### src/rtl/mem_port_sequencer_pkg.sv
// Shared types for the memory port sequencer: FSM states, requester IDs and
// MemLength codes.
package mem_port_sequencer_pkg;

    typedef enum logic [2:0] {
        ST_IDLE   = 3'd0,
        ST_SETUP  = 3'd1,
        ST_STROBE = 3'd2,
        ST_WAIT   = 3'd3,
        ST_DONE   = 3'd4
    } seq_state_e;

    typedef enum logic {
        REQ_F = 1'b0,
        REQ_D = 1'b1
    } req_id_e;

    localparam logic LEN_BYTE = 1'b0;
    localparam logic LEN_WORD = 1'b1;

    // Bit 1 of the one-hot grant is the data path, bit 0 the fetch path.
    function automatic req_id_e gnt_to_id(input logic [1:0] gnt_onehot);
        req_id_e id;
        if (gnt_onehot[1]) begin
            id = REQ_D;
        end else begin
            id = REQ_F;
        end
        return id;
    endfunction

endpackage

### src/rtl/mem_port_sequencer_if.sv
// Requester and memory-side signal bundle of the memory port sequencer.
// master = sequencer side, slave = requesters plus memory.
interface mem_port_sequencer_if #(
    parameter int ADDR_W = 32,
    parameter int DATA_W = 32
);
    logic              F_Req;
    logic [ADDR_W-1:0] F_Addr;
    logic              F_Gnt;
    logic              F_Done;

    logic              D_Req;
    logic              D_Wr;
    logic              D_Len;
    logic [ADDR_W-1:0] D_Addr;
    logic [DATA_W-1:0] D_WrData;
    logic              D_Gnt;
    logic              D_Done;

    logic [DATA_W-1:0] RdData;
    logic              Err;

    logic [ADDR_W-1:0] MemAddr;
    logic [DATA_W-1:0] MemWData;
    logic [DATA_W-1:0] MemRData;
    logic              MemEnable;
    logic              MemLength;
    logic              MemRd;
    logic              MemWr;
    logic              MemRdy;
    logic              Busy;

    modport master (
        input  F_Req, F_Addr, D_Req, D_Wr, D_Len, D_Addr, D_WrData, MemRData, MemRdy,
        output F_Gnt, F_Done, D_Gnt, D_Done, RdData, Err,
               MemAddr, MemWData, MemEnable, MemLength, MemRd, MemWr, Busy
    );

    modport slave (
        output F_Req, F_Addr, D_Req, D_Wr, D_Len, D_Addr, D_WrData, MemRData, MemRdy,
        input  F_Gnt, F_Done, D_Gnt, D_Done, RdData, Err,
               MemAddr, MemWData, MemEnable, MemLength, MemRd, MemWr, Busy
    );

endinterface

### src/rtl/mem_port_sequencer_rr_arb2.sv
// Two-way round-robin picker: a lone requester wins, on a tie the side that
// was not served last wins.
module rr_arb2
    import mem_port_sequencer_pkg::*;
(
    input  logic [1:0] req,
    input  req_id_e    last,
    output logic [1:0] gnt_onehot
);

    // One-hot grant selection from the request pair and last owner
    always_comb begin
        gnt_onehot = 2'b00;
        case (req)
            2'b01:   gnt_onehot = 2'b01;
            2'b10:   gnt_onehot = 2'b10;
            2'b11:   gnt_onehot = (last == REQ_F) ? 2'b10 : 2'b01;
            default: gnt_onehot = 2'b00;
        endcase
    end

endmodule

### src/rtl/mem_port_sequencer.sv
// Arbitrates the fetch and data paths onto the single memory port and runs the
// SETUP / STROBE / WAIT / DONE handshake with a WAIT-state timeout.
module mem_port_sequencer
    import mem_port_sequencer_pkg::*;
#(
    parameter int ADDR_W     = 32,
    parameter int DATA_W     = 32,
    parameter int STROBE_CYC = 2,
    parameter int TIMEOUT    = 16
) (
    input  logic                 Clk,
    input  logic                 Reset,
    mem_port_sequencer_if.master bus
);

    localparam logic [3:0] STROBE_LAST = 4'(STROBE_CYC - 1);
    localparam logic [7:0] WAIT_LAST   = 8'(TIMEOUT - 1);

    seq_state_e        state_r,   state_nxt_s;
    req_id_e           owner_r,   owner_nxt_s;
    req_id_e           last_r,    last_nxt_s;
    logic              wr_r,      wr_nxt_s;
    logic              len_r,     len_nxt_s;
    logic [ADDR_W-1:0] addr_r,    addr_nxt_s;
    logic [DATA_W-1:0] wdata_r,   wdata_nxt_s;
    logic [DATA_W-1:0] rd_data_r, rd_data_nxt_s;
    logic              err_r,     err_nxt_s;
    logic [3:0]        strobe_cnt_r;
    logic [7:0]        wait_cnt_r;
    logic [1:0]        gnt_onehot_s;

    logic in_xfer_s;
    logic mem_en_r,  mem_en_nxt_s;
    logic mem_rd_r,  mem_rd_nxt_s;
    logic mem_wr_r,  mem_wr_nxt_s;
    logic f_gnt_r,   f_gnt_nxt_s;
    logic d_gnt_r,   d_gnt_nxt_s;
    logic f_done_r,  f_done_nxt_s;
    logic d_done_r,  d_done_nxt_s;
    logic busy_r,    busy_nxt_s;

    rr_arb2 u_arb (
        .req        ({bus.D_Req, bus.F_Req}),
        .last       (last_r),
        .gnt_onehot (gnt_onehot_s)
    );

    // Next state, transfer latches and completion status
    always_comb begin
        state_nxt_s   = state_r;
        owner_nxt_s   = owner_r;
        last_nxt_s    = last_r;
        wr_nxt_s      = wr_r;
        len_nxt_s     = len_r;
        addr_nxt_s    = addr_r;
        wdata_nxt_s   = wdata_r;
        rd_data_nxt_s = rd_data_r;
        err_nxt_s     = err_r;
        case (state_r)
            ST_IDLE: begin
                err_nxt_s = 1'b0;
                if (gnt_onehot_s != 2'b00) begin
                    state_nxt_s = ST_SETUP;
                    owner_nxt_s = gnt_to_id(gnt_onehot_s);
                    if (gnt_to_id(gnt_onehot_s) == REQ_D) begin
                        wr_nxt_s    = bus.D_Wr;
                        len_nxt_s   = bus.D_Len;
                        addr_nxt_s  = bus.D_Addr;
                        wdata_nxt_s = bus.D_Wr ? bus.D_WrData : {DATA_W{1'b0}};
                    end else begin
                        wr_nxt_s    = 1'b0;
                        len_nxt_s   = LEN_WORD;
                        addr_nxt_s  = bus.F_Addr;
                        wdata_nxt_s = {DATA_W{1'b0}};
                    end
                end else begin
                    state_nxt_s = ST_IDLE;
                end
            end
            ST_SETUP: begin
                state_nxt_s = ST_STROBE;
            end
            ST_STROBE: begin
                if (strobe_cnt_r == STROBE_LAST) begin
                    state_nxt_s = ST_WAIT;
                end else begin
                    state_nxt_s = ST_STROBE;
                end
            end
            ST_WAIT: begin
                // A ready on the final WAIT cycle still counts as success
                if (bus.MemRdy) begin
                    state_nxt_s = ST_DONE;
                    err_nxt_s   = 1'b0;
                    if (!wr_r) begin
                        rd_data_nxt_s = bus.MemRData;
                    end else begin
                        rd_data_nxt_s = rd_data_r;
                    end
                end else if (wait_cnt_r == WAIT_LAST) begin
                    state_nxt_s   = ST_DONE;
                    err_nxt_s     = 1'b1;
                    rd_data_nxt_s = {DATA_W{1'b0}};
                end else begin
                    state_nxt_s = ST_WAIT;
                end
            end
            ST_DONE: begin
                state_nxt_s = ST_IDLE;
                last_nxt_s  = owner_r;
                err_nxt_s   = 1'b0;
            end
            default: begin
                state_nxt_s = ST_IDLE;
            end
        endcase
    end

    // Output values for the coming cycle, decoded from the next state
    always_comb begin
        in_xfer_s    = (state_nxt_s == ST_SETUP) || (state_nxt_s == ST_STROBE) ||
                       (state_nxt_s == ST_WAIT);
        mem_en_nxt_s = in_xfer_s;
        mem_rd_nxt_s = (state_nxt_s == ST_STROBE) && !wr_nxt_s;
        mem_wr_nxt_s = (state_nxt_s == ST_STROBE) && wr_nxt_s;
        f_gnt_nxt_s  = in_xfer_s && (owner_nxt_s == REQ_F);
        d_gnt_nxt_s  = in_xfer_s && (owner_nxt_s == REQ_D);
        f_done_nxt_s = (state_nxt_s == ST_DONE) && (owner_nxt_s == REQ_F);
        d_done_nxt_s = (state_nxt_s == ST_DONE) && (owner_nxt_s == REQ_D);
        busy_nxt_s   = (state_nxt_s != ST_IDLE);
    end

    // State, latches and registered outputs
    always_ff @(posedge Clk or posedge Reset) begin
        if (Reset) begin
            state_r   <= ST_IDLE;
            owner_r   <= REQ_F;
            last_r    <= REQ_F;
            wr_r      <= 1'b0;
            len_r     <= LEN_BYTE;
            addr_r    <= {ADDR_W{1'b0}};
            wdata_r   <= {DATA_W{1'b0}};
            rd_data_r <= {DATA_W{1'b0}};
            err_r     <= 1'b0;
            mem_en_r  <= 1'b0;
            mem_rd_r  <= 1'b0;
            mem_wr_r  <= 1'b0;
            f_gnt_r   <= 1'b0;
            d_gnt_r   <= 1'b0;
            f_done_r  <= 1'b0;
            d_done_r  <= 1'b0;
            busy_r    <= 1'b0;
        end else begin
            state_r   <= state_nxt_s;
            owner_r   <= owner_nxt_s;
            last_r    <= last_nxt_s;
            wr_r      <= wr_nxt_s;
            len_r     <= len_nxt_s;
            addr_r    <= addr_nxt_s;
            wdata_r   <= wdata_nxt_s;
            rd_data_r <= rd_data_nxt_s;
            err_r     <= err_nxt_s;
            mem_en_r  <= mem_en_nxt_s;
            mem_rd_r  <= mem_rd_nxt_s;
            mem_wr_r  <= mem_wr_nxt_s;
            f_gnt_r   <= f_gnt_nxt_s;
            d_gnt_r   <= d_gnt_nxt_s;
            f_done_r  <= f_done_nxt_s;
            d_done_r  <= d_done_nxt_s;
            busy_r    <= busy_nxt_s;
        end
    end

    // Strobe and WAIT cycle counters restart on every entry to their state
    always_ff @(posedge Clk or posedge Reset) begin
        if (Reset) begin
            strobe_cnt_r <= 4'd0;
            wait_cnt_r   <= 8'd0;
        end else begin
            if (state_r == ST_STROBE) begin
                strobe_cnt_r <= strobe_cnt_r + 4'd1;
            end else begin
                strobe_cnt_r <= 4'd0;
            end
            if (state_r == ST_WAIT) begin
                wait_cnt_r <= wait_cnt_r + 8'd1;
            end else begin
                wait_cnt_r <= 8'd0;
            end
        end
    end

    assign bus.MemEnable = mem_en_r;
    assign bus.MemRd     = mem_rd_r;
    assign bus.MemWr     = mem_wr_r;
    assign bus.MemAddr   = addr_r;
    assign bus.MemWData  = wdata_r;
    assign bus.MemLength = len_r;
    assign bus.F_Gnt     = f_gnt_r;
    assign bus.D_Gnt     = d_gnt_r;
    assign bus.F_Done    = f_done_r;
    assign bus.D_Done    = d_done_r;
    assign bus.RdData    = rd_data_r;
    assign bus.Err       = err_r;
    assign bus.Busy      = busy_r;

endmodule

### src/flat_wrapper.sv
// flat-port wrapper written by rule: the top's interface ports become plain ports
module mem_port_sequencer_flat import mem_port_sequencer_pkg::*;
#(
    parameter int ADDR_W     = 32,
    parameter int DATA_W     = 32,
    parameter int STROBE_CYC = 2,
    parameter int TIMEOUT    = 16
)
  (Clk, Reset, bus_F_Req, bus_F_Addr, bus_D_Req, bus_D_Wr, bus_D_Len, bus_D_Addr, bus_D_WrData, bus_MemRData, bus_MemRdy, bus_F_Gnt, bus_F_Done, bus_D_Gnt, bus_D_Done, bus_RdData, bus_Err, bus_MemAddr, bus_MemWData, bus_MemEnable, bus_MemLength, bus_MemRd, bus_MemWr, bus_Busy);
  mem_port_sequencer_if #(.ADDR_W(ADDR_W), .DATA_W(DATA_W)) bus_i ();
  input  logic Clk;
  input  logic Reset;
  input wire logic [$bits(bus_i.F_Req)-1:0] bus_F_Req;
  input wire logic [$bits(bus_i.F_Addr)-1:0] bus_F_Addr;
  input wire logic [$bits(bus_i.D_Req)-1:0] bus_D_Req;
  input wire logic [$bits(bus_i.D_Wr)-1:0] bus_D_Wr;
  input wire logic [$bits(bus_i.D_Len)-1:0] bus_D_Len;
  input wire logic [$bits(bus_i.D_Addr)-1:0] bus_D_Addr;
  input wire logic [$bits(bus_i.D_WrData)-1:0] bus_D_WrData;
  input wire logic [$bits(bus_i.MemRData)-1:0] bus_MemRData;
  input wire logic [$bits(bus_i.MemRdy)-1:0] bus_MemRdy;
  output wire logic [$bits(bus_i.F_Gnt)-1:0] bus_F_Gnt;
  output wire logic [$bits(bus_i.F_Done)-1:0] bus_F_Done;
  output wire logic [$bits(bus_i.D_Gnt)-1:0] bus_D_Gnt;
  output wire logic [$bits(bus_i.D_Done)-1:0] bus_D_Done;
  output wire logic [$bits(bus_i.RdData)-1:0] bus_RdData;
  output wire logic [$bits(bus_i.Err)-1:0] bus_Err;
  output wire logic [$bits(bus_i.MemAddr)-1:0] bus_MemAddr;
  output wire logic [$bits(bus_i.MemWData)-1:0] bus_MemWData;
  output wire logic [$bits(bus_i.MemEnable)-1:0] bus_MemEnable;
  output wire logic [$bits(bus_i.MemLength)-1:0] bus_MemLength;
  output wire logic [$bits(bus_i.MemRd)-1:0] bus_MemRd;
  output wire logic [$bits(bus_i.MemWr)-1:0] bus_MemWr;
  output wire logic [$bits(bus_i.Busy)-1:0] bus_Busy;
  assign bus_i.F_Req = bus_F_Req;
  assign bus_i.F_Addr = bus_F_Addr;
  assign bus_i.D_Req = bus_D_Req;
  assign bus_i.D_Wr = bus_D_Wr;
  assign bus_i.D_Len = bus_D_Len;
  assign bus_i.D_Addr = bus_D_Addr;
  assign bus_i.D_WrData = bus_D_WrData;
  assign bus_i.MemRData = bus_MemRData;
  assign bus_i.MemRdy = bus_MemRdy;
  assign bus_F_Gnt = bus_i.F_Gnt;
  assign bus_F_Done = bus_i.F_Done;
  assign bus_D_Gnt = bus_i.D_Gnt;
  assign bus_D_Done = bus_i.D_Done;
  assign bus_RdData = bus_i.RdData;
  assign bus_Err = bus_i.Err;
  assign bus_MemAddr = bus_i.MemAddr;
  assign bus_MemWData = bus_i.MemWData;
  assign bus_MemEnable = bus_i.MemEnable;
  assign bus_MemLength = bus_i.MemLength;
  assign bus_MemRd = bus_i.MemRd;
  assign bus_MemWr = bus_i.MemWr;
  assign bus_Busy = bus_i.Busy;
  mem_port_sequencer #(.ADDR_W(ADDR_W), .DATA_W(DATA_W), .STROBE_CYC(STROBE_CYC), .TIMEOUT(TIMEOUT)) u_core (.Clk(Clk), .Reset(Reset), .bus(bus_i));
endmodule
### config.mk
export PLATFORM = ihp-sg13g2
export DESIGN_NAME = mem_port_sequencer_flat
export DESIGN_NICKNAME = d
export VERILOG_FILES = /design/src/rtl/mem_port_sequencer_pkg.sv /design/src/rtl/mem_port_sequencer_if.sv /design/src/rtl/mem_port_sequencer_rr_arb2.sv /design/src/rtl/mem_port_sequencer.sv /design/src/flat_wrapper.sv
export SDC_FILE = /design/constraint.sdc
export NUM_CORES = 1
export LEC_CHECK = 0
export ABC_AREA = 1
export ABC_CLOCK_PERIOD_IN_PS = 3000
export BUFFER_PORTS_ARGS = -buffer_cell sg13g2_buf_2
export CAP_MARGIN = 20
export CORE_MARGIN = 35
export CORE_UTILIZATION = 31
export CTS_CLUSTER_SIZE = 7
export DETAILED_ROUTE_END_ITERATION = 7
export PLACE_DENSITY = 0.55
export RECOVER_POWER = 25
export SLEW_MARGIN = 20
export SYNTH_ARGS = -nofsm -noshare
export SYNTH_HDL_FRONTEND = slang
export SYNTH_SLANG_ARGS = --single-unit
### constraint.sdc
create_clock -name Clk -period 3 [get_ports Clk]
set_clock_uncertainty 0.15 [all_clocks]
set_input_delay 0.15 -clock Clk [delete_from_list [all_inputs] [get_ports Clk]]
set_output_delay 0.15 -clock Clk [all_outputs]
set_load 0.01 [all_outputs]
Yosys cells after proc, flatten, opt, wreduce, memory -nomap -nowiden
Index checks and enable logic that the tools add are counted.
{"block": "op_classes", "n_addsub": 2, "n_eq_ne": 15, "bitwise_logic": 1, "reduce_logical": 18, "mux": 27}
{"operator": "32-bit 2-to-1 mux", "count": 6}
{"operator": "1-bit 2-to-1 mux", "count": 13}
{"operator": "3-bit by 2-bit == test with 1-bit output, second input constant", "count": 4}
{"operator": "3-bit one-hot mux with 4 select lines", "count": 1}
{"operator": "8-bit by 1-bit adder with 8-bit output, second input constant", "count": 1}
{"operator": "8-bit by 4-bit == test with 1-bit output, second input constant", "count": 1}
{"operator": "8-bit 2-to-1 mux", "count": 1}
{"operator": "3-bit by 1-bit == test with 1-bit output, second input constant", "count": 2}
{"operator": "3-bit == test, second input constant", "count": 2}
{"operator": "1-bit logical AND", "count": 6}
{"operator": "3-bit 2-to-1 mux", "count": 2}
{"operator": "2-bit one-hot mux with 3 select lines", "count": 1}
{"operator": "2-bit nonzero test", "count": 3}
{"operator": "4-bit by 1-bit adder with 4-bit output, second input constant", "count": 1}
{"operator": "2-bit == test, second input constant", "count": 2}
{"operator": "4-bit by 1-bit == test with 1-bit output, second input constant", "count": 1}
{"operator": "4-bit 2-to-1 mux", "count": 1}
{"operator": "2-bit AND reduction", "count": 2}
{"operator": "3-bit logical NOT", "count": 1}
{"operator": "3-bit by 2-bit inequality test with 1-bit output, second input constant", "count": 1}
{"operator": "3-bit AND reduction", "count": 1}
{"operator": "3-bit nonzero test", "count": 1}
{"operator": "2-bit by 1-bit == test with 1-bit output, second input constant", "count": 1}
{"operator": "1-bit logical OR", "count": 2}
{"operator": "other kinds (6)", "count": 6}
{"block": "word_totals", "out_inout_bits": 106, "regBits": 124, "word_cells": 82}

Logic depth before layout (Yosys ltp)
Gate-level depths: netlist (run 1).
{"block": "depth", "ltp_word": 10, "mapped_depth": 11}

By module
A second synthesis (run 1) with hierarchy kept.
{"block": "hier_totals", "cells_unflattened": 667, "hier_area_um2": 10489.0}
{"module": "mem_port_sequencer", "cells_per_inst": 662, "seq_area_each_um2": 6074.6, "n_inst": 1, "area_per_inst_um2": 10430.9}
{"module": "rr_arb2", "cells_per_inst": 5, "seq_area_each_um2": 0.0, "n_inst": 1, "area_per_inst_um2": 58.1}

Least setup slack after synthesis (run 1)
No wires, ideal clock.
{"block": "synth_timing", "path_kind": "reg2reg", "startpoint": "register u_core.wait_cnt_r[0]", "endpoint": "register u_core.rd_data_r[0], in the netlist u_core.bus.RdData[0]", "t_arrival_ns": 0.873, "t_required_ns": 2.731, "path_stages_with_launch": 11, "n_path_buf": 3, "setup_slack_ns": 1.858, "setup_ns": 0.119, "synth_period_minus_slack_ns": 1.142, "cell_sequence": "dfrbpq_1 nand2_2 nor3_2 nand2_2 nand2_2 buf_8 nand3_1 buf_4 buf_8 nand2_1 nand2_1"}
{"block": "synth_via", "elab_chain_len": 3}
{"element": "start: declaration", "line_no": "mem_port_sequencer.sv:29", "rtl": "logic [7:0] wait_cnt_r;"}
{"element": "start signal: assignment", "line_no": "mem_port_sequencer.sv:186", "rtl": "wait_cnt_r <= wait_cnt_r + 8'd1;"}
{"element": "8-bit by 4-bit == test with 1-bit output", "line_no": "mem_port_sequencer.sv:100", "rtl": "end else if (wait_cnt_r == WAIT_LAST) begin"}
{"element": "2-bit nonzero test (no line)"}
{"element": "3-bit AND reduction (no line)"}
{"element": "end signal: assignment", "line_no": "mem_port_sequencer.sv:143", "rtl": "rd_data_r <= {DATA_W{1'b0}};"}
{"element": "end signal: assignment", "line_no": "mem_port_sequencer.sv:161", "rtl": "rd_data_r <= rd_data_nxt_s;"}
{"element": "end: declaration", "line_no": "mem_port_sequencer.sv:26", "rtl": "logic [DATA_W-1:0] rd_data_r, rd_data_nxt_s;"}
No other way between the ends.
A chain may end at the register's enable or synchronous reset.

Final worst setup path (run 1)
{"block": "layout_timing", "startpoint": "register u_core.state_r[0]", "endpoint": "register u_core.addr_r[18], in the netlist u_core.bus.MemAddr[18]"}
{"block": "layout_via", "elab_chain_len": 2}
{"element": "start: declaration", "line_no": "mem_port_sequencer.sv:19", "rtl": "seq_state_e state_r, state_nxt_s;"}
{"element": "start signal: assignment", "line_no": "mem_port_sequencer.sv:154", "rtl": "state_r <= state_nxt_s;"}
{"element": "3-bit logical NOT", "line_no": "mem_port_sequencer.sv:59", "rtl": "case (state_r)"}
{"element": "2-bit AND reduction (no line)"}
{"element": "end signal: assignment", "line_no": "mem_port_sequencer.sv:141", "rtl": "addr_r <= {ADDR_W{1'b0}};"}
{"element": "end signal: assignment", "line_no": "mem_port_sequencer.sv:159", "rtl": "addr_r <= addr_nxt_s;"}
{"element": "end: declaration", "line_no": "mem_port_sequencer.sv:24", "rtl": "logic [ADDR_W-1:0] addr_r, addr_nxt_s;"}
No other way between the ends.

==> results of run 1 <==
[Yosys cell counts]
cell and instances:
nor2_2 1, nor2b_1 2, dfrbpq_1 124, inv_1 120, inv_2 3, a22oi_1 33
nand3b_1 1, nand2b_1 1, buf_1 14, buf_2 17, o21ai_1 36, nor3_1 12
nand2_2 4, buf_4 4, buf_8 9, nor2_1 20, mux2_1 1, nand3_1 35
nand4_1 32, a21oi_1 36, nand2_1 153, nor3_2 2
[worst register-to-register path: cells and delay by family (launching register included)]
family	cells	stage delay (ns)
AOI/OAI and AO/OA	2	0.16
buffers and inverters	6	1.11
DFF	1	0.19
and+or+nand+nor	2	0.30
[flip-flops by register name, indices dropped and copies added, names as in the netlist]
name                  count
u_core.bus.MemAddr       32
u_core.bus.MemWData      32
u_core.bus.D_Gnt          1
u_core.bus.F_Done         1
u_core.strobe_cnt_r       4
u_core.bus.MemRd          1
u_core.bus.RdData        32
u_core.bus.Busy           1
u_core.bus.MemEnable      1
u_core.bus.MemLength      1
u_core.owner_r            1
u_core.bus.D_Done         1
u_core.bus.F_Gnt          1
u_core.last_r             1
u_core.bus.MemWr          1
u_core.bus.Err            1
u_core.wr_r               1
u_core.state_r            3
u_core.wait_cnt_r         8
[power breakdown]
group	switching (mW)	total, mW	internal [mW]
Clock	0.626	2.21	1.58
Combinational	1.07	2.11	1.04
Sequential	0.229	3.45	3.23
Total	1.93	7.78	5.85
[metal layers]
layer   track usage [%]  wire [um]  vias up
Metal1                -          -     3140
Metal2             14.2      15400     2707
Metal4                0        580        0
Metal3             12.2      16800      100
Metal5                0          0        -
[final cells by class]
cell class	count	area, sq um	share of cell area (%)
inverters	123	675	4.12
flip-flops and latches	124	6070	37.0
multi-input cells	369	3180	19.4
clock buffers	49	1500	9.17
clock inverters	4	21.8	0.133
repair buffers	454	4940	30.1
[metrics by stage]
| step | hold WS [ns] | worst slack, ns | cells | area, sq um | util [%] |
|---|---|---|---|---|---|
| floorplan | 0.103 | 0.370 | 660 | 10500 | - |
| global placement | 0.124 | 1.30 | 934 | 12700 | 38.9 |
| finish | 0.0149 | 0.955 | 1123 | 16400 | 50.3 |
| CTS | 0.0188 | 0.980 | 1123 | 16400 | 50.4 |
| detailed placement | 0.127 | 1.22 | 934 | 12700 | 38.9 |
| global route | 0.0305 | 0.768 | 1123 | 16400 | 50.3 |
[kinds of logic (layout without fill, tap and decap cells)]
| kind of cell | count (synthesis) | in the layout | synth area share [%] |
|---|---|---|---|
| and+or+nand+nor | 263 | 263 | 20.6 |
| DFF | 124 | 124 | 58.1 |
| muxes | 1 | 1 | 0.173 |
| buffers and inverters | 167 | 630 | 11.5 |
| AOI/OAI and AO/OA | 105 | 105 | 9.66 |
[layout by cell type (no fill, tap or decap), types with 33 or more instances in the layout]
cell type,count
a21oi_1,36
o21ai_1,36
buf_8,33
buf_2,227
nand2_1,153
dlygate4sd3_1,136
buf_1,91
dfrbpq_1,124
nand3_1,35
a22oi_1,33
inv_1,124
[path summary, 6_finish.rpt]
path / to / slack [ns]
worst min-delay path: u_core.bus.MemWr$_DFF_PP0_ / 0.01
worst max register to register: u_core.bus.MemAddr[18]$_DFFE_PP0P_ / 0.96
worst min register to register: u_core.wait_cnt_r[0]$_DFF_PP0_ / 0.13
worst max-delay path: u_core.bus.MemAddr[18]$_DFFE_PP0P_ / 0.96
min in group Clk: u_core.wr_r$_DFF_PP0_ / 0.03
max in group asynchronous: u_core.bus.RdData[12]$_DFFE_PP0P_ / 1.93
==> summary.md, run 1 <==
| Metric | Value |
|---|---|
| CTS tree | done |
| Crit path from | u_core.state_r[0]$_DFF_PP0_ |
| Fmax | 0.489 GHz |
| Setup repair after global routing missed its margin | no |
| First-pass GRT wire length | 47.2 mm |
| WP buf/inv | 6 |
| H-tree depth | 5 |
| Gr usage total | 6.57% |
| Post-CTS Setup Bufs | 0 |
| Drt pass-1 iters | 4 |
| Power per cell area | 474 nW/um^2 |
| Via-to-Cell Ratio | 5.30 |
| Total number of vias | 5,947 |
| # clock sinks | 124 |
| Pins over their slew limit | 0 |
| Post-Synthesis Cells | 660 |
| Crit start category | register |
| HPWL after detailed placement | 24.6 mm |
| Via count of the first global-routing pass | 6,262 |
| Post-synthesis sequential element count | 124 |
| Total power | 7.78 mW |
| Max-cap violation count | 0 |
| Period utilization | 68.2% |
| Peak supply drop | 0.0106 V |
| Worst slew margin | 87.6% |
| Root Buffer | buf_8 |
| Post-route DRC | 0 |
| Leakage power | 1150 nW |
| CTS clk-pin slew, worst paths | 0.02 ns |
| Total grt overflow | 0 |
| Yosys top cell by area | dfrbpq_1 |
| CP Depth | 10 |
| Die height | 254 um |
| CP top delay family | buffers and inverters |
| Drt total wl | 32.8 mm |
| Yosys Warn Count | 1 |
| Post-route ant nets | 0 |
| Cell with the most instances on the worst path | buf_1 |
| Synth area leaders | dfrbpq_1 58%, nand2_1 11%, inv_1 6.2%, a22oi_1 3.4%, nand4_1 3.3% |
| Hold_buf cts | 136 |
| Input/output buffers | 240 |
| Mapped cell area | 10,500 sq um |
| Area Growth Syn to Fin | 56.7% |
| Post-route minimum period | 2.04 ns |
| Skew-Pair Late Insertion Delay | 0.36 ns |
| CTS Buffer Depth | 3 |
| Worst Reg-to-Reg Cells | 10 |
| Syn_area_per_cell | 15.9 sq um |
| Fin Setup TNS | 0 ns |
| Reg2Reg Launch Point | u_core.state_r[0]$_DFF_PP0_ |
| Initial Util | 32.1% |
| Synthesized Nets | 795 |
| Taps Inserted | 0 |
| Worst-path fanout max | 8 |
| Outcome | finished, violations left |
| Setup Viol. Count Final | 0 |
| Initial antenna violation count | 0 |
| Failing checks | max-fanout violations |
| Post-synthesis sequential area ratio | 58.1% |
| DR WL/cell | 29.2 um |
| Slew @ Worst Pin | 0.310 ns |
| Post-CTS sizing | 0 |
| N_diodes | 0 |
| Die area | 64,400 sq um |
| Critical Path RT | 3.09 ns |
| Placer Congestion | 0.620 |
| Slowest-stage cell, CP | dlygate4sd3_1 |
| Std-Cell Rows | 47 |
| Largest net degree at the start of global routing | 17 |
| Die width | 254 um |
| Nets@finish | 1,256 |
| Critical path class | reg -> reg |
| Worst EP arrival | 2.14 ns |
| # fillers | 1,843 |
| Hold Crit Class | in -> async |
| Largest stage delay, worst path | 0.40 ns |
| Share of cells above drive strength 1 | 25.4% |
| IO Count | 241 |
| Crit path cell chain | nor2_1 > inv_1 > nor3_2 > inv_2 > buf_1 > buf_1 > buf_1 > a21oi_1 > a22oi_1 > dlygate4sd3_1 |
| Final hold viol count | 0 |
| Max-fanout violation count | 1 |
| Critical Path End Type | register |
| Total CTS buffers | 49 |
| Yosys top cell area share | 58.1% |
| Initial drt markers | 276 |
| Core area | 32,600 sq um |
| Distinct cells, synth | 22 |
No activity file was read; power rests on OpenSTA's default activity.
==> run 2, diff against run 1 <==
ABC_CLOCK_PERIOD_IN_PS = 1800   (was 3000)
PLACE_DENSITY = 0.58   (was 0.55)
clock period = 1.8 ns   (was 3 ns; I/O delays follow)
==> run 2 against run 1 <==
  * Sequential power rose by 67%
  * Sequential share of layout area barely moved
  * Die area did not move
  * Cell count rose by 0.71%
  * Largest power group unchanged
  * Count of clock-buffer cells in the layout did not move
  * The run still ends with max-fanout violations unresolved
  * Design area barely moved
  * Critical endpoint is now u_core.bus.MemAddr[16]$_DFFE_PP0P_
  * Power rose by 62%
==> summary.md, run 2 (same netlist as run 1, synthesis figures left out) <==
| Metric | Value |
|---|---|
| Outcome | finished, violations left |
| Failing checks | max-fanout violations |
| Most frequent cells in the layout | 187 x buf_2, 152 x nand2_1, 139 x buf_1 |
| Period utilization | 93.0% (+25 points) |
| N_diodes | 0 (unchanged) |
| Die width | 254 um (unchanged) |
| Hold Crit Class | in -> reg |
| HPWL after detailed placement | 24.9 mm (+1.3%) |
| Worst slew margin | 85.3% (-2.3 points) |
| Power per cell area | 769 nW/um^2 (+62%) |
| Crit path cell chain | nor2_2 > inv_1 > nor3_2 > inv_2 > buf_1 > buf_2 > a21oi_1 > a22oi_1 > dlygate4sd3_1 |
| Critical path class | reg -> reg |
| Clock power frac | 29.2% (+0.8 points) |
| Die area | 64,400 sq um (unchanged) |
| Critical Path End Type | register |
| Peak supply drop | 0.00795 V (-25%) |
| Leakage power | 1160 nW (+0.10%) |
| Max-fanout violation count | 1 (unchanged) |
| DR WL/cell | 29.5 um (+1.1%) |
| Sequential power share | 45.7% (+1.3 points) |
| Total number of vias | 5,996 (+0.82%) |
| CTS clk-pin slew, worst paths | 0.02 ns (about the same) |
| Std-Cell Rows | 47 (unchanged) |
| CTS tree | done |
| Nets@finish | 1,264 (+0.64%) |
| WL Metal2 | 15.3 mm (-0.70%) |
| R2R setup slack | 0.13 ns (-0.83 ns) |
| Worst Hold Endpoint | u_core.wr_r$_DFF_PP0_ |
| Placer Congestion | 0.610 (-1.7%) |
| Die height | 254 um (unchanged) |
| Taps Inserted | 0 (unchanged) |
| Pint | 9.40 mW (+61%) |
| Sw frac | 25.4% (+0.60 points) |
| # clock sinks | 124 (unchanged) |
| Total CTS buffers | 49 (unchanged) |
| Commonest non-fill, non-tap cell in the layout | buf_2 |
| Drt total wl | 33.4 mm (+1.9%) |
| Skew-Pair Late Insertion Delay | 0.37 ns (about the same) |
| Share of cells above drive strength 1 | 21.9% (-3.5 points) |
| H-tree depth | 5 (unchanged) |
| Largest stage delay, worst path | 0.38 ns (-0.02 ns) |
| FF+latch area | 6070 sq um (unchanged) |
| Worst EP arrival | 1.77 ns (-0.37 ns) |
| Final core area utilization | 50.3% (about the same) |
| CTS Buffer Depth | 3 (unchanged) |
| Hold Path Depth | 4 |
| Slowest-stage cell, CP | dlygate4sd3_1 |
| Slew @ Worst Pin | 0.369 ns (+0.0588 ns) |
| IO Count | 241 (unchanged) |
| Final hold viol count | 0 (unchanged) |
| Metal3 wire length | 17.2 mm (+2.7%) |
| Worst-path fanout max | 8 (unchanged) |
| Worst Reg-to-Reg Cells | 9 (-1) |
| Pins over their slew limit | 0 (unchanged) |
| Fmax | 0.597 GHz (+22%) |
| Critical R2R Capture | u_core.bus.MemAddr[16]$_DFFE_PP0P_ |
| Post-route ant nets | 0 (unchanged) |
| Post-route minimum period | 1.67 ns (-0.371 ns) |
| Metal4 routed WL | 848 um (+46%) |
| Post-route DRC | 0 (unchanged) |
| Area Growth Syn to Fin | 56.7% (about the same) |
| # fillers | 1,828 (-0.81%) |
| Fin Setup TNS | 0 ns (unchanged) |
| Footprint of the multi-input gates | 3190 sq um (+0.23%) |
| Core area | 32,600 sq um (unchanged) |
| Initial antenna violation count | 0 (unchanged) |
| Root Buffer | buf_8 |
| Combinational power share | 25.1% (-2.1 points) |
| Largest net degree at the start of global routing | 17 (unchanged) |
| Sw Pwr | 3.20 mW (+66%) |
| Via count of the first global-routing pass | 6,232 (-0.48%) |
| Setup Viol. Count Final | 0 (unchanged) |
| Via-to-Cell Ratio | 5.30 (+0.11%) |
| Critical Path RT | 1.90 ns (-1.19 ns) |
| WP buf/inv | 5 (-1) |
| Total grt overflow | 0 (unchanged) |
| CP top delay family | buffers and inverters |
| Input/output buffers | 240 (unchanged) |
| First-pass GRT wire length | 47.5 mm (+0.70%) |
| HP Start | bus_D_Wr |
| Initial Util | 32.1% (unchanged) |
| Crit path from | u_core.state_r[0]$_DFF_PP0_ |
| Drt pass-1 iters | 5 (+1) |
| Max-cap violation count | 0 (unchanged) |
| Initial drt markers | 319 (+16%) |
| Gr usage total | 6.66% (+0.095 points) |
| Crit start category | register |
| Reg2Reg Launch Point | u_core.state_r[0]$_DFF_PP0_ |
run 2: cell types whose count changed in the layout (fill, tap and decap cells not counted):
cell     change
nor2_2       +1
buf_1       +48
inv_2        +1
nand2_1      -1
nor2_1       -1
nand2_2      +1
buf_2       -40
inv_1        -1
run 2: area by class of cell:
type                            instances  share of cell area (%)
Clock buffer                           49                    9.17
Clock inverter                          4                   0.133
Inverter                              123                    4.13
Multi-Input combinational cell        369                    19.5
Sequential cell                       124                    37.1
Timing Repair Buffer                  462                    30.0
run 2: power by group through the flow:
stage	Clock (mW)	Sequential (mW)	Combinational, mW
after CTS	3.73	5.76	3.29
after floorplan	0	5.94	1.30
after detailed placement	0	5.77	2.91
after global placement	0	5.77	2.90
final	3.68	5.75	3.16
after global routing	3.88	5.84	3.53
run 2: tightest hold or removal path: cells and delay by family:
kind	cells	cell delay (ns)
AO/OA/AOI/OAI	1	0.09
buffers and inverters	1	0.06
AND/OR/NAND/NOR	2	0.23
run 2: worst max-delay path by stage:
stage | end | slack (ns) | cells past startpoint
6_report | u_core.bus.MemAddr[16]$_DFFE_PP0P_ | 0.13 | 9
5_1_grt | u_core.bus.MemAddr[27]$_DFFE_PP0P_ | -0.01 | 9
4_1_cts | u_core.bus.MemAddr[25]$_DFFE_PP0P_ | 0.01 | 7
3_5_place_dp | u_core.bus.MemWData[21]$_DFFE_PP0P_ | 0.25 | 6
3_3_place_gp | u_core.bus.MemWData[21]$_DFFE_PP0P_ | 0.33 | 6
2_1_floorplan | u_core.bus.Busy$_DFF_PP0_ | 0.26 | 1
run 2: timing repair:
action / 4_1_cts / 5_1_grt
setup endpoints to repair: 0 / 12
setup buffers: 0 / 2
hold buffers: 135 / 1
gates resized for setup: 0 / 5
hold endpoints to repair: 109 / 3
run 2: layer usage:
metal	global-route usage, %	vias to the layer above	share of wire [%]
Metal5	0	-	0
Metal4	0.144	0	2.5
Metal3	12.3	118	52
Metal2	14.3	2725	46
Metal1	-	3153	-
run 2: through the flow:
stage / hold slack, ns / area (sq um) / total power, mW / instances / setup WS, ns
6_report: 0.00370 / 16400 / 12.6 / 1131 / 0.126
5_1_grt: 0.0217 / 16400 / 13.3 / 1131 / -0.0135
4_1_cts: 0.00625 / 16500 / 12.8 / 1128 / 0.0121
3_5_place_dp: 0.115 / 12700 / 8.68 / 940 / 0.251
3_3_place_gp: 0.111 / 12700 / 8.66 / 940 / 0.330
2_1_floorplan: 0.0431 / 10500 / 7.24 / 660 / 0.265
==> run 3, diff against run 2 <==
ABC_CLOCK_PERIOD_IN_PS = 1500   (was 1800)
clock period = 1.5 ns   (was 1.8 ns; I/O delays follow)
==> run 3 against run 2 <==
  * Via count is 2.2% higher
  * Critical path depth fell by 1
  * Highest routed layer unchanged
  * Sequential power increased by 20%
  * Global-route usage up 0.29 points
  * The run still ends with max-fanout violations unresolved
  * First-iteration DRC count rose by 14%
  * Cell count rose by 0.97%
  * Die area did not move
  * Sequential share of layout area is 0.44 points lower
==> summary.md, run 3 (same netlist as run 1, synthesis figures left out) <==
| Metric | Value |
|---|---|
| Outcome | finished, violations left |
| Failing checks | max-fanout violations |
| DR WL/cell | 30.5 um (+3.4%) |
| Footprint of the multi-input gates | 3190 sq um (-0.11%) |
| Peak supply drop | 0.0264 V (+230%) |
| Crit start category | register |
| Sw frac | 25.8% (+0.41 points) |
| Total CTS buffers | 49 (unchanged) |
| Gr usage total | 6.95% (+0.29 points) |
| Max-cap violation count | 0 (unchanged) |
| Die width | 254 um (unchanged) |
| Initial Util | 32.1% (unchanged) |
| Total number of vias | 6,125 (+2.2%) |
| CTS clk-pin slew, worst paths | 0.02 ns (about the same) |
| Period utilization | 92.1% (-0.84 points) |
| Setup repair after global routing missed its margin | no |
| Via-to-Cell Ratio | 5.36 (+1.2%) |
| R2R setup slack | 0.12 ns (about the same) |
| N_diodes | 0 (unchanged) |
| Initial antenna violation count | 0 (unchanged) |
| Final Instance Count excl. Fillers | 1,142 (+0.97%) |
| Total power | 15.1 mW (+20%) |
| WP buf/inv | 4 (-1) |
| Taps Inserted | 0 (unchanged) |
| Input/output buffers | 240 (unchanged) |
| Largest stage delay, worst path | 0.19 ns (-0.19 ns) |
| Critical Path End Type | register |
| Sw Pwr | 3.91 mW (+22%) |
| # fillers | 1,789 (-2.1%) |
| Leakage power | 1150 nW (-0.18%) |
| Worst-path fanout max | 8 (unchanged) |
| Largest net degree at the start of global routing | 17 (unchanged) |
| Post-route minimum period | 1.38 ns (-0.292 ns) |
| # clock sinks | 124 (unchanged) |
| IO Count | 241 (unchanged) |
| Commonest non-fill, non-tap cell in the layout | buf_2 |
| Hold Crit Class | in -> reg |
| Worst EP arrival | 1.46 ns (-0.31 ns) |
| CP top delay family | buffers and inverters |
| Root Buffer | buf_8 |
| Area Growth Syn to Fin | 58.6% |
| GR peak layer | Metal2 |
| Core area | 32,600 sq um (unchanged) |
| Fin worst setup slack | 0.118 ns (-0.00843 ns) |
| Skew-Pair Late Insertion Delay | 0.36 ns (about the same) |
| H-tree depth | 5 (unchanged) |
| FF+latch area | 6070 sq um (unchanged) |
| Pint | 11.2 mW (+19%) |
| Post-CTS Setup Bufs | 0 (unchanged) |
| Nets@finish | 1,275 (+0.87%) |
| GR Util Metal4 | 0.401% (+0.26 points) |
| Most frequent cells in the layout | 234 x buf_2, 153 x nand2_1, 135 x dlygate4sd3_1 |
| Post-route DRC | 0 (unchanged) |
| Metal3 Resource Use GR | 12.1% (-0.27 points) |
| Combinational power share | 25.1% (about the same) |
| Via count of the first global-routing pass | 6,351 (+1.9%) |
| Slew @ Worst Pin | 0.336 ns (-0.0329 ns) |
| Pins over their slew limit | 0 (unchanged) |
| Drt pass-1 iters | 4 (-1) |
| Critical Path RT | 1.58 ns (-0.32 ns) |
| Die height | 254 um (unchanged) |
| Placed Cells | 954 (+1.5%) |
| CTS Buffer Depth | 3 (unchanged) |
| Total grt overflow | 0 (unchanged) |
| Crit path cell chain | nor2_2 > inv_1 > nor3_2 > buf_8 > buf_2 > buf_1 > nand3_1 > o21ai_1 |
| Std-Cell Rows | 47 (unchanged) |
| Max-fanout violation count | 1 (unchanged) |
| Die area | 64,400 sq um (unchanged) |
| Initial drt markers | 365 (+14%) |
| Power per cell area | 913 nW/um^2 (+19%) |
| Share of cells above drive strength 1 | 26.0% (+4.1 points) |
| Fmax | 0.723 GHz (+21%) |
| Worst slack at placement | 0.122 ns (-0.129 ns) |
| Worst slew margin | 86.6% (+1.3 points) |
| First-pass GRT wire length | 49.6 mm (+4.4%) |
| Post-route ant nets | 0 (unchanged) |
| Clock power frac | 29.3% (about the same) |
| Critical path class | reg -> reg |
| Placer Congestion | 0.621 (+1.9%) |
| Final hold viol count | 0 (unchanged) |
| Global Route Metal2 Usage | 15.7% (+1.4 points) |
| HPWL after detailed placement | 25.6 mm (+2.6%) |
| Setup Viol. Count Final | 0 (unchanged) |
| Slowest-stage cell, CP | dfrbpq_1 |
| Hold Slack | 0.0971 ns (+0.0934 ns) |
| Drt total wl | 34.9 mm (+4.4%) |
| Sequential power share | 45.6% (about the same) |
| Fin Setup TNS | 0 ns (unchanged) |
| CTS tree | done |
-- run 3: cell count changes in the layout (fill, tap and decap cells not counted), sizes merged --
cell         before  now
buf             375  387
dlygate4sd3     136  135
-- run 3: tightest hold or removal path, delay by kind of cell --
family	cells	cell delay, ns
AOI/OAI and AO/OA	1	0.04
buffers and inverters	2	0.43
and+or+nand+nor	1	0.04
-- run 3: path summary, 6_finish.rpt --
check / from / endpoint / cells past startpoint
setup / recovery: u_core.state_r[0]$_DFF_PP0_ / u_core.bus.MemWData[7]$_DFFE_PP0P_ / 8
hold / removal: bus_D_WrData[21] / u_core.bus.MemWData[21]$_DFFE_PP0P_ / 4
setup reg to reg: u_core.state_r[0]$_DFF_PP0_ / u_core.bus.MemWData[7]$_DFFE_PP0P_ / 8
hold reg to reg: u_core.wait_cnt_r[0]$_DFF_PP0_ / u_core.wait_cnt_r[0]$_DFF_PP0_ / 1
max in group asynchronous: Reset / u_core.bus.RdData[21]$_DFFE_PP0P_ / 6
min in group asynchronous: Reset / u_core.bus.RdData[18]$_DFFE_PP0P_ / 4
-- run 3: per-layer routing --
metal	routed length (um)	vias up
Metal4	1110	0
Metal5	0	-
Metal3	16800	127
Metal2	16900	2826
Metal1	-	3172
-- run 3: repair_timing --
action | in CTS | in global routing
hold buffers | 135 | 0
endpoints found under the setup margin | 0 | 0
resized for setup | 0 | 0
hold endpoints to repair | 117 | 0
-- run 3: per-stage QoR --
stage,utilization (%),cell area [sq um]
floorplan,-,10500
global placement,39.6,12900
detailed placement,39.6,12900
CTS,51.1,16600
global route,50.9,16600
finish,50.9,16600
-- run 3: power groups by stage --
stage          Sequential (mW)  Combinational [mW]  Clock (mW)
2_1_floorplan             7.12                1.56           0
3_3_place_gp              6.91                3.57           0
3_5_place_dp              6.92                3.60           0
4_1_cts                   6.90                3.83        4.48
5_1_grt                   7.02                4.20        4.67
6_report                  6.91                3.79        4.44
-- run 3: cell type report --
class / instances / share of cell area, %
flip-flops and latches: 124 / 36.6
multi-input cells: 369 / 19.2
repair buffers: 473 / 30.9
clock inverters: 4 / 0.131
clock buffers: 49 / 9.07
inverters: 123 / 4.07
